## config.mk

```make
export PLATFORM = asap7
export DESIGN_NAME = ps2_game_input_ctrl
export DESIGN_NICKNAME = d
export VERILOG_FILES = /design/src/rtl/ps2_game_input_ctrl.sv
export SDC_FILE = /design/constraint.sdc
export NUM_CORES = 1
export LEC_CHECK = 0
export BUFFER_PORTS_ARGS = -buffer_cell BUFx2_ASAP7_75t_R
export CAP_MARGIN = 25
export CORE_MARGIN = 2.5
export CORE_UTILIZATION = 45
export CORNER = TC
export DETAILED_ROUTE_END_ITERATION = 10
export PLACE_DENSITY = 0.74
export SETUP_SLACK_MARGIN = 15.0
export SLEW_MARGIN = 20
export SYNTH_ARGS = -nofsm -noshare
export SYNTH_HDL_FRONTEND = slang
export SYNTH_SLANG_ARGS = --single-unit
export TNS_END_PERCENT = 50
```

## constraint.sdc

```tcl
# times in ps, capacitances in fF
create_clock -name clock -period 350 [get_ports clock]
set_clock_uncertainty 10 [all_clocks]
set_input_delay 105 -clock clock [delete_from_list [all_inputs] [get_ports clock]]
set_output_delay 105 -clock clock [all_outputs]
set_load 5 [all_outputs]
```

## src/rtl/ps2_game_input_ctrl.sv

```systemverilog
// PS/2 scan-code decoder for game controls: tracks E0/F0 prefixes, keeps held-key
// flags, and produces move levels, rate-limited fire pulses and a pause toggle.
module ps2_game_input_ctrl #(
  parameter logic [7:0] KEY_LEFT       = 8'h1C,
  parameter logic [7:0] KEY_RIGHT      = 8'h23,
  parameter logic [7:0] KEY_FIRE       = 8'h29,
  parameter logic [7:0] KEY_PAUSE      = 8'h4D,
  parameter int         FIRE_GAP       = 5000000,
  parameter int         PREFIX_TIMEOUT = 50000
) (
  input  logic       clock,
  input  logic       reset,
  input  logic       ps2_key_pressed,
  input  logic [7:0] ps2_key_data,
  output logic       move_left,
  output logic       move_right,
  output logic       fire,
  output logic       pause,
  output logic [7:0] last_code
);

  localparam int CW = $clog2(FIRE_GAP) + 1;
  localparam int TW = $clog2(PREFIX_TIMEOUT) + 1;

  typedef enum logic [1:0] {IDLE, EXT, BRK, EXT_BRK} state_e;

  state_e        state_q, state_d;
  logic [TW-1:0] tmo_q, tmo_d;
  logic [CW-1:0] cool_q, cool_d;
  logic          lp_q, lp_d, le_q, le_d, rp_q, rp_d, re_q, re_d;
  logic          fire_held_q, fire_held_d, pause_held_q, pause_held_d;
  logic          pause_q, pause_d, fire_q, fire_d;
  logic          ml_q, ml_d, mr_q, mr_d;
  logic [7:0]    last_q, last_d;
  logic          is_make, is_brk, ext, left_any, right_any;

  always_comb begin
    state_d      = state_q;
    tmo_d        = tmo_q;
    lp_d         = lp_q;
    le_d         = le_q;
    rp_d         = rp_q;
    re_d         = re_q;
    fire_held_d  = fire_held_q;
    pause_held_d = pause_held_q;
    pause_d      = pause_q;
    last_d       = last_q;
    is_make      = 1'b0;
    is_brk       = 1'b0;
    ext          = 1'b0;

    // A strobe always wins over a coincident timeout: it is decoded in the current state.
    if (ps2_key_pressed) begin
      tmo_d = '0;
      case (state_q)
        IDLE: begin
          if (ps2_key_data == 8'hE0)      state_d = EXT;
          else if (ps2_key_data == 8'hF0) state_d = BRK;
          else                            is_make = 1'b1;
        end
        EXT: begin
          if (ps2_key_data == 8'hF0)      state_d = EXT_BRK;
          else if (ps2_key_data != 8'hE0) begin
            is_make = 1'b1;
            ext     = 1'b1;
            state_d = IDLE;
          end
        end
        BRK: begin
          is_brk  = 1'b1;
          state_d = IDLE;
        end
        default: begin
          is_brk  = 1'b1;
          ext     = 1'b1;
          state_d = IDLE;
        end
      endcase
    end else if (state_q != IDLE) begin
      if (tmo_q == TW'(PREFIX_TIMEOUT - 1)) begin
        state_d = IDLE;
        tmo_d   = '0;
      end else begin
        tmo_d = tmo_q + 1'b1;
      end
    end

    // Setting an already-set flag is a no-op, so typematic repeats fall out naturally.
    if (is_make || is_brk) begin
      if (!ext && ps2_key_data == KEY_LEFT)  lp_d = is_make;
      if ( ext && ps2_key_data == 8'h6B)     le_d = is_make;
      if (!ext && ps2_key_data == KEY_RIGHT) rp_d = is_make;
      if ( ext && ps2_key_data == 8'h74)     re_d = is_make;
      if (!ext && ps2_key_data == KEY_FIRE)  fire_held_d = is_make;
      if (!ext && ps2_key_data == KEY_PAUSE) begin
        pause_held_d = is_make;
        if (is_make && !pause_held_q) pause_d = ~pause_q;
      end
    end
    if (is_make) last_d = ext ? (ps2_key_data | 8'h80) : ps2_key_data;

    left_any  = lp_d | le_d;
    right_any = rp_d | re_d;
    ml_d      = left_any & ~right_any & ~pause_d;
    mr_d      = right_any & ~left_any & ~pause_d;

    fire_d = fire_held_q && (cool_q == '0) && !pause_q;
    if (fire_d)              cool_d = CW'(FIRE_GAP - 1);
    else if (cool_q != '0)   cool_d = cool_q - 1'b1;
    else                     cool_d = cool_q;
  end

  always_ff @(posedge clock or posedge reset) begin
    if (reset) begin
      state_q      <= IDLE;
      tmo_q        <= '0;
      cool_q       <= '0;
      lp_q         <= 1'b0;
      le_q         <= 1'b0;
      rp_q         <= 1'b0;
      re_q         <= 1'b0;
      fire_held_q  <= 1'b0;
      pause_held_q <= 1'b0;
      pause_q      <= 1'b0;
      fire_q       <= 1'b0;
      ml_q         <= 1'b0;
      mr_q         <= 1'b0;
      last_q       <= 8'h00;
    end else begin
      state_q      <= state_d;
      tmo_q        <= tmo_d;
      cool_q       <= cool_d;
      lp_q         <= lp_d;
      le_q         <= le_d;
      rp_q         <= rp_d;
      re_q         <= re_d;
      fire_held_q  <= fire_held_d;
      pause_held_q <= pause_held_d;
      pause_q      <= pause_d;
      fire_q       <= fire_d;
      ml_q         <= ml_d;
      mr_q         <= mr_d;
      last_q       <= last_d;
    end
  end

  assign move_left  = ml_q;
  assign move_right = mr_q;
  assign fire       = fire_q;
  assign pause      = pause_q;
  assign last_code  = last_q;

endmodule

```

* Word level (Yosys, flattened, before mapping) *
Index checks and enable logic that the tools add are counted.
W data, S select, Z words.

storage, ports and cells
  input bits = 11
  bits in registers = 61
  word-level logic and storage cells = 100
  output and inout bits = 12

operators by class
  eq/ne operators = 14
  add/sub/neg operators = 2
  reduce and logical (&&, ||, !) cells = 25
  bitwise gates (word level) = 10
  multiplexer cells = 35

operators by type and width
  operator                 count
  $mux W17                 3
  $mux W24                 2
  $eq A8 B7 Y1 const B     3
  $logic_not A24 Y1        1
  $reduce_bool A24 Y1      1
  $sub A24 B1 Y24 const B  1
  $mux W1                  19
  $add A17 B1 Y17 const B  1
  $eq A17 B16 Y1 const B   1
  $eq A8 B6 Y1 const B     2
  $eq A8 B8 Y1 const B     2
  $mux W2                  7
  $logic_and A1 B1 Y1      9
  $eq A8 B5 Y1 const B     1
  $mux W8                  1
  $ne A4 B4 Y1 const B     2
  $ne A8 B8 Y1 const B     1
  $reduce_bool A2 Y1       4
  $and A1 B1 Y1            4
  $not A1 Y1               4
  $pmux W1 S2              2
  $pmux W2 S2              1
  $reduce_and A2 Y1        2
  $reduce_and A4 Y1        1
  other kinds (7)          11

* Depth between registers and ports, before layout *
Gate-level depths: netlist of the first run.

  word-level depth = 13
  gate-level depth with buffers = 7
  depth with buffers taken out = 7

* Worst setup path after synthesis of the first run *
OpenSTA, ideal clock, no wires.

  kind = input-to-reg
  from = in ps2_key_pressed
  to = reg tmo_q[4]
  setup time = 18.9 ps
  setup slack = -1.7 ps
  required time = 321.1 ps
  path buffers = 1
  stages on the path = 7
  arrival = 322.8 ps
  cells stage by stage = BUFx2 > INVx1 > AND2x2 > OR4x1 > OR2x2 > XOR2x2 > AND2x2

on the way
  longest elaborated chain between the ends = 1
  elaborated cells on any way between the ends = 2
  those cells by class = mux: 1; reduce/logical: 1

RTL lines
  item                                            RTL line  text
  start, declared                                 13        input logic ps2_key_pressed,
  $mux W17 or $reduce_bool A2 Y1 (tied branches)  --
  end signal, assigned                            131       tmo_q <= tmo_d;
  end, declared                                   28        logic [TW-1:0] tmo_q, tmo_d;

Parallel ways exist; a longest one is shown, timed or not.
A chain may end at the register's enable or synchronous reset.

* Final worst setup path of the first run *
  from = reg tmo_q[6]
  to = reg tmo_q[12]

on the way
  longest elaborated chain between the ends = 4
  elaborated cells on any way between the ends = 5
  those cells by class = add/sub: 1; eq/ne: 1; mux: 3

RTL lines
  item                                               RTL line  text
  $add A17 B1 Y17 or $eq A17 B16 Y1 (tied branches)  84, 80
  $mux W17 (*)                                       80        if (tmo_q == TW'(PREFIX_TIMEOUT - 1)) begin
  $mux W17 (*)                                       79        end else if (state_q != IDLE) begin
  $mux W17 (*)                                       53        if (ps2_key_pressed) begin

Every way passes the cells marked *; elsewhere a longest branch is shown, timed or not. The select of a mux whose other input is x is not followed.

==> results.sh, run 1 <==
export IMPL_min_period_ps=326.0
export IMPL_dpl_cell_count=452
export IMPL_fin_util_pct=55.84
export IMPL_die_h_um=14.96
export IMPL_layout_drive_gt1_share_pct=33.17
export IMPL_die_w_um=14.96
export IMPL_synth_seq_area_share_pct=51.78
export IMPL_arrival_ps=362
export IMPL_syn_avg_cell_area_um2=0.1556
export IMPL_area_growth_pct=20.11
export IMPL_h_tree_depth=3
export IMPL_cp_startpoint="tmo_q[6]"
export IMPL_grt_max_degree=45
export IMPL_cts_sinks=61
export IMPL_combPwrFrac_pct=24.4
export IMPL_worst_pin_slew_ps=85.48
export IMPL_drt_pre_antenna_iters=2
export IMPL_end_kind="register"
export IMPL_path_max_fanout=4
export IMPL_tns_ps=0
export IMPL_cpMostUsedCell="OR3x1"
export IMPL_cts_tree="built"
export IMPL_report_final_slew_viol_count=0
export IMPL_filler_cell_count=477
export IMPL_synth_most_common_cell="DFFASRHQNx1"
export IMPL_use_m2_pct=8.029
export IMPL_reg2reg_from="tmo_q[6]"
export IMPL_critPathKind="register to register"
export IMPL_cpMaxStageDelayCell="DFFASRHQNx1"
export IMPL_cts_max_path_buffers=2
export IMPL_drt_total_wl_um=740
export IMPL_period_share_pct=93.14
export IMPL_globalRoute_busiestLayer="M3"
export IMPL_place_ws_ps=14.89
export IMPL_synthCells=287
export IMPL_setup_viol=0
export IMPL_ys_warnings_count=1
export IMPL_worst_path_buf_inv=0
export IMPL_p_switching_mw=0.1574
export IMPL_cts_buffers=9
export IMPL_cap_violations=0
export IMPL_wl_per_cell_um=1.574
export IMPL_power_mw=0.4748
export IMPL_io_buffers=22
export IMPL_gp_congestion=0.5339
export IMPL_clockRootBuffer="BUFx2"
export IMPL_clock_latency_ps=63
export IMPL_row_count=36
export IMPL_drc=0
export IMPL_fin_cells=470
export IMPL_path_clk_slew_ps=32
export IMPL_drt_iter0_drc=37
export IMPL_ff2ff_path_depth=6
export IMPL_fin_nets=404
export IMPL_required_ps=386
export IMPL_start_kind="register"
export IMPL_relSlewSlack_pct=73.29
export IMPL_crit_end="tmo_q[12]"
export IMPL_leakagePower_nw=38.14
export IMPL_peakVddDrop_mv=3.462
export IMPL_vias=2889
export IMPL_power_density_nw_per_um2=8852
export IMPL_min_path_type="input port to async pin"
export IMPL_seqPwrFrac_pct=48.5
export IMPL_final_hold_violation_count=0
export IMPL_boundaryPins=23
export IMPL_synthFlopType="DFFASRHQNx1"
export IMPL_synth_area_leader_cell="DFFASRHQNx1"
export IMPL_antenna_left=0
export IMPL_setup_ws_ps=24.00
export IMPL_synth_seq_cells=61
export IMPL_rsz0062_at_grt="no"
export IMPL_synth_area_leaders="DFFASRHQNx1, XNOR2x2, AND3x1"
export IMPL_cp_top_family="simple AND/OR/NAND/NOR gates"
export IMPL_rr_endpoint="tmo_q[12]"
export IMPL_m3_usage_pct=8.548
export IMPL_synthTopCellsByCount="DFFASRHQNx1, INVx1, AND3x1, XNOR2x2"
export IMPL_grt_overflow=0
export IMPL_swShare_pct=33.15
export IMPL_syn_area_um2=44.66
export IMPL_grt_pass1_wl_mm=1.240
export IMPL_die_area_um2=223.8
export IMPL_grt_util_all_layers_pct=4.097
export IMPL_dp_hpwl_um=559.4
export IMPL_crit_chain="OR5x1 -> OR3x1 -> OR4x1 -> OR3x1 -> XOR2x2 -> AND2x2"
export IMPL_slowest_delay_ps=66
export IMPL_vias_per_cell=6.147
export IMPL_async_reset_ff_share_pct=100.0
export IMPL_n_antenna_cell=0
export IMPL_r2r_setup_slack_ps=24
export IMPL_cell_internal_pwr_mw=0.3174
export IMPL_core_um2=96.05
export IMPL_synth_top_area_share_pct=51.78
export IMPL_pwr_share_clk_pct=27.1
export IMPL_use_m4_pct=2.427
export IMPL_synth_cell_type_count=23
export IMPL_status="completed"
export IMPL_start_util_pct=46.49
export IMPL_grt_pass1_vias=2802
export IMPL_cp_num_cells=6
export IMPL_hold_buffers=0
export IMPL_max_freq_ghz=3.067
[kinds of logic after synthesis]
| family | share of synthesized area [%] |
|---|---|
| flops | 51.78 |
| simple gates | 25.37 |
| buf+inv | 3.754 |
| xor+xnor | 10.06 |
| compound gates | 8.945 |
| other cells | 0.09794 |
[cell usage in the layout, fill, tap and decap left out, drive strengths merged]
master     instances
DFFASRHQN         61
TIEHI             61
BUF               50
INV               38
AND3              27
XNOR2             23
AND4              22
AND2              21
OA21              16
NAND2             15
OR3               10
OR2                9
OAI21              8
NOR2               7
AO21               7
AOI21              5
AND5               5
XOR2               5
OR4                3
OR5                2
OA211              2
NOR3               1
[layer usage]
layer  vias to the layer above  routed length, um
M4                          21                 77
M5                           0                 17
M1                        1126                  -
M2                        1610                261
M7                           -                  0
M6                           0                  0
M3                         132                384
[power groups by stage]
stage | clock (mW) | combinational [mW] | sequential [mW]
2_1_floorplan | 0 | 0.101 | 0.232
3_3_place_gp | 0 | 0.114 | 0.235
3_5_place_dp | 0 | 0.115 | 0.236
4_1_cts | 0.131 | 0.116 | 0.230
5_1_grt | 0.138 | 0.122 | 0.233
6_report | 0.129 | 0.116 | 0.230
[repair_timing]
item	in CTS	in global routing
setup buffers	0	2
gates resized for setup	0	0
setup endpoints to repair	0	1
[how the worst min path moves through the flow]
| stage | end | slack (ps) | start | cells after the start |
|---|---|---|---|---|
| after floorplan | cool_q[18] | 45 | cool_q[18] | 1 |
| after global placement | cool_q[18] | 47 | cool_q[18] | 1 |
| after CTS | tmo_q[8] | 42 | reset | 2 |
| final | tmo_q[8] | 43 | reset | 2 |
| after detailed placement | cool_q[18] | 48 | cool_q[18] | 1 |
| after global routing | tmo_q[8] | 38 | reset | 2 |
[flip-flops by register name, summed over array words and instances (netlist names)]
register	count
cool_q	24
fire_held_q	1
lp_q	1
re_q	1
state_q	2
move_right	1
pause_held_q	1
rp_q	1
tmo_q	17
last_code	8
fire	1
le_q	1
move_left	1
pause	1
[metrics by stage]
step,hold WS (ps),area (um2)
global placement,47.00,52.08
floorplan,44.52,47.33
finish,43.32,53.64
CTS,41.59,53.46
global route,37.86,53.64
detailed placement,47.60,52.08
[final cells by class]
class / count / area (um2) / area share [%]
timing repair buffer: 37 / 2.974 / 5.545
clock buffer: 13 / 1.152 / 2.147
sequential: 61 / 23.12 / 43.11
tie: 61 / 2.668 / 4.974
clock inverter: 3 / 0.2333 / 0.4349
tap: 72 / 2.100 / 3.914
multi-input combinational: 188 / 19.81 / 36.94
inverter: 35 / 1.575 / 2.936
No activity file was read; power rests on OpenSTA's default activity.
==> run 2: changes to the inputs <==
- ABC_AREA: unset -> 1
- PLACE_DENSITY: 0.74 -> 0.73
==> run 2 against run 1 <==
Count of clock-buffer cells in the layout is 1 higher. Worst setup slack worse by 1.5 ps. Via count is 23% higher. Critical path depth is 4 higher. Wire length is 26% higher. Combinational power grew to 2.7 times the previous value. Die area is 15% higher. Clock power is 30% higher. Hold slack better by 4.3 ps. Sequential share of layout area is 7.4 points lower. Critical endpoint is now cool_q[3]. Largest cell class is now multi-input gates. Largest power group is now combinational cells.
==> results.sh, run 2 <==
export IMPL_place_area_um2=62.43
export IMPL_globalRoute_busiestLayer="M2"
export IMPL_cts_sinks=61
export IMPL_die_h_um=16.02
export IMPL_synth_seq_cells=61
export IMPL_final_cell_mix="INVx1, DFFASRHQNx1, TIEHIx1"
export IMPL_status="completed"
export IMPL_largest_register_ffs=24
export IMPL_end_kind="register"
export IMPL_m3_usage_pct=9.434
export IMPL_area_growth_pct=18.34
export IMPL_die_area_um2=256.8
export IMPL_die_w_um=16.02
export IMPL_final_area_um2=64.72
export IMPL_cell_internal_pwr_mw=0.4686
export IMPL_start_util_pct=46.19
export IMPL_max_freq_ghz=3.053
export IMPL_hold_buffers=0
export IMPL_syn_area_um2=54.69
export IMPL_cap_violations=0
export IMPL_synth_area_leaders="DFFASRHQNx1, NOR2x1, INVx1"
export IMPL_synthCells=403
export IMPL_min_period_ps=327.5
export IMPL_boundaryPins=23
export IMPL_path_clk_slew_ps=21
export IMPL_grt_pass1_wl_mm=1.581
export IMPL_clockRootBuffer="BUFx4"
export IMPL_syn_avg_cell_area_um2=0.1357
export IMPL_synth_cell_type_count=32
export IMPL_io_buffers=22
export IMPL_required_ps=385
export IMPL_setup_viol=0
export IMPL_period_share_pct=93.58
export IMPL_synth_most_common_cell="INVx1"
export IMPL_combPwrFrac_pct=40.7
export IMPL_dp_hpwl_um=732.8
export IMPL_start_kind="register"
export IMPL_fin_cells=598
export IMPL_gp_congestion=0.5142
export IMPL_grt_pass1_vias=3418
export IMPL_grt_overflow=0
export IMPL_arrival_ps=362
export IMPL_async_reset_ff_share_pct=100.0
export IMPL_drt_iter0_drc=35
export IMPL_cts_buffers=9
export IMPL_wl_per_cell_um=1.564
export IMPL_clock_latency_ps=62
export IMPL_use_m2_pct=9.537
export IMPL_leakagePower_nw=44.00
export IMPL_p_switching_mw=0.3011
export IMPL_r2r_setup_slack_ps=22
export IMPL_use_m4_pct=1.907
export IMPL_layout_commonest_cell="INVx1"
export IMPL_grt_util_all_layers_pct=4.532
export IMPL_core_um2=118.4
export IMPL_top_register="cool_q"
export IMPL_dpl_cell_count=578
export IMPL_drt_pre_antenna_iters=3
export IMPL_report_final_slew_viol_count=0
export IMPL_min_path_type="register to register"
export IMPL_h_tree_depth=3
export IMPL_drt_total_wl_um=935
export IMPL_relSlewSlack_pct=65.24
export IMPL_seqPwrFrac_pct=37.5
export IMPL_cts_tree="built"
export IMPL_peakVddDrop_mv=5.428
export IMPL_antenna_left=0
export IMPL_rsz0062_at_grt="yes"
export IMPL_path_max_fanout=6
export IMPL_layout_drive_gt1_share_pct=24.52
export IMPL_fin_nets=524
export IMPL_ys_warnings_count=1
export IMPL_synth_seq_area_share_pct=42.28
export IMPL_power_mw=0.7697
export IMPL_row_count=40
export IMPL_synthFlopType="DFFASRHQNx1"
export IMPL_power_density_nw_per_um2=11890
export IMPL_n_antenna_cell=0
export IMPL_synthTopCellsByCount="INVx1, DFFASRHQNx1, NOR2x1, NAND2x1, AND3x1"
export IMPL_vias_per_cell=5.957
export IMPL_synth_area_leader_cell="DFFASRHQNx1"
export IMPL_drc=0
export IMPL_worst_pin_slew_ps=111.2
export IMPL_pwr_share_clk_pct=21.8
export IMPL_vias=3562
export IMPL_swShare_pct=39.12
export IMPL_grt_max_degree=26
export IMPL_final_hold_violation_count=0
export IMPL_cts_max_path_buffers=2
export IMPL_synth_top_area_share_pct=42.28
export IMPL_critPathKind="register to register"
==> run 2: cell types whose count changed in the layout (fill, tap and decap cells not counted), sizes merged, moves of 8 or more <==
cell | before | now
NAND3 | 0 | 11
NAND2 | 15 | 42
AND4 | 22 | 7
NOR2 | 7 | 54
OAI21 | 8 | 19
XNOR2 | 23 | 2
INV | 38 | 78
AO21 | 7 | 19
BUF | 50 | 58
NOR3 | 1 | 10
==> run 2: layout make-up <==
| cell class | count | area [um2] |
|---|---|---|
| fillers | 627 | 53.67 |
| multi-input cells | 260 | 27.75 |
| flip-flops and latches | 61 | 23.12 |
| repair buffers | 44 | 3.587 |
| inverters | 76 | 3.383 |
| tie cells | 61 | 2.668 |
| well taps | 80 | 2.333 |
| clock buffers | 14 | 1.720 |
| clock inverters | 2 | 0.1604 |
==> run 2: metrics by stage <==
stage          setup WS (ps)  utilization (%)  hold slack (ps)  setup TNS, ps
2_1_floorplan          18.75                -            46.11              0
3_3_place_gp           1.933            52.73            48.21              0
3_5_place_dp          -4.215            52.73            48.69         -7.012
4_1_cts                18.97            54.40            48.17              0
5_1_grt                10.90            54.67            50.29              0
6_report               22.46            54.67            47.60              0
==> run 2: routing by layer <==
metal	up-vias	routed length [um]
M2	1988	355
M5	0	15
M1	1432	-
M6	0	0
M7	-	0
M3	115	487
M4	27	76
==> run 2: kinds of logic after synthesis <==
kind of cell / share of synthesized area, %
flops: 42.28
other cells: 0.07998
xor+xnor: 2.639
buf+inv: 7.171
simple gates: 34.68
compound gates: 13.14
==> run 2: final timing paths <==
check                                     to  depth (start not counted)    startpoint
worst max-delay path               cool_q[3]                         10     cool_q[8]
worst min-delay path            last_code[7]                          1  last_code[7]
worst max register to register     cool_q[3]                         10     cool_q[8]
worst min register to register  last_code[7]                          1  last_code[7]
max in group asynchronous         move_right                          3         reset
min in group asynchronous         cool_q[11]                          2         reset
==> run 2: timing repair <==
action / 4_1_cts / 5_1_grt
hold endpoints to repair: 0 / 0
gates cloned: 0 / 1
pin swaps: 0 / 2
endpoints found under the setup margin: 1 / 5
setup buffers: 1 / 2
resized for setup: 0 / 1
==> run 2: power groups by stage <==
stage,clock (mW),sequential (mW),combinational [mW]
global placement,0,0.293,0.304
floorplan,0,0.294,0.251
CTS,0.170,0.289,0.311
global route,0.177,0.293,0.329
finish,0.168,0.289,0.313
detailed placement,0,0.294,0.308
==> run 2: critical path, stage by stage, from the launching register on <==
cell         delay, ps
DFFASRHQNx1         77
NAND2x2             23
NOR2x1              16
NAND2x1             23
NOR2x2              18
NAND3x2             23
INVx4               16
NAND2x2             17
NOR2x2              19
NAND2x1             36
OA21x2              30
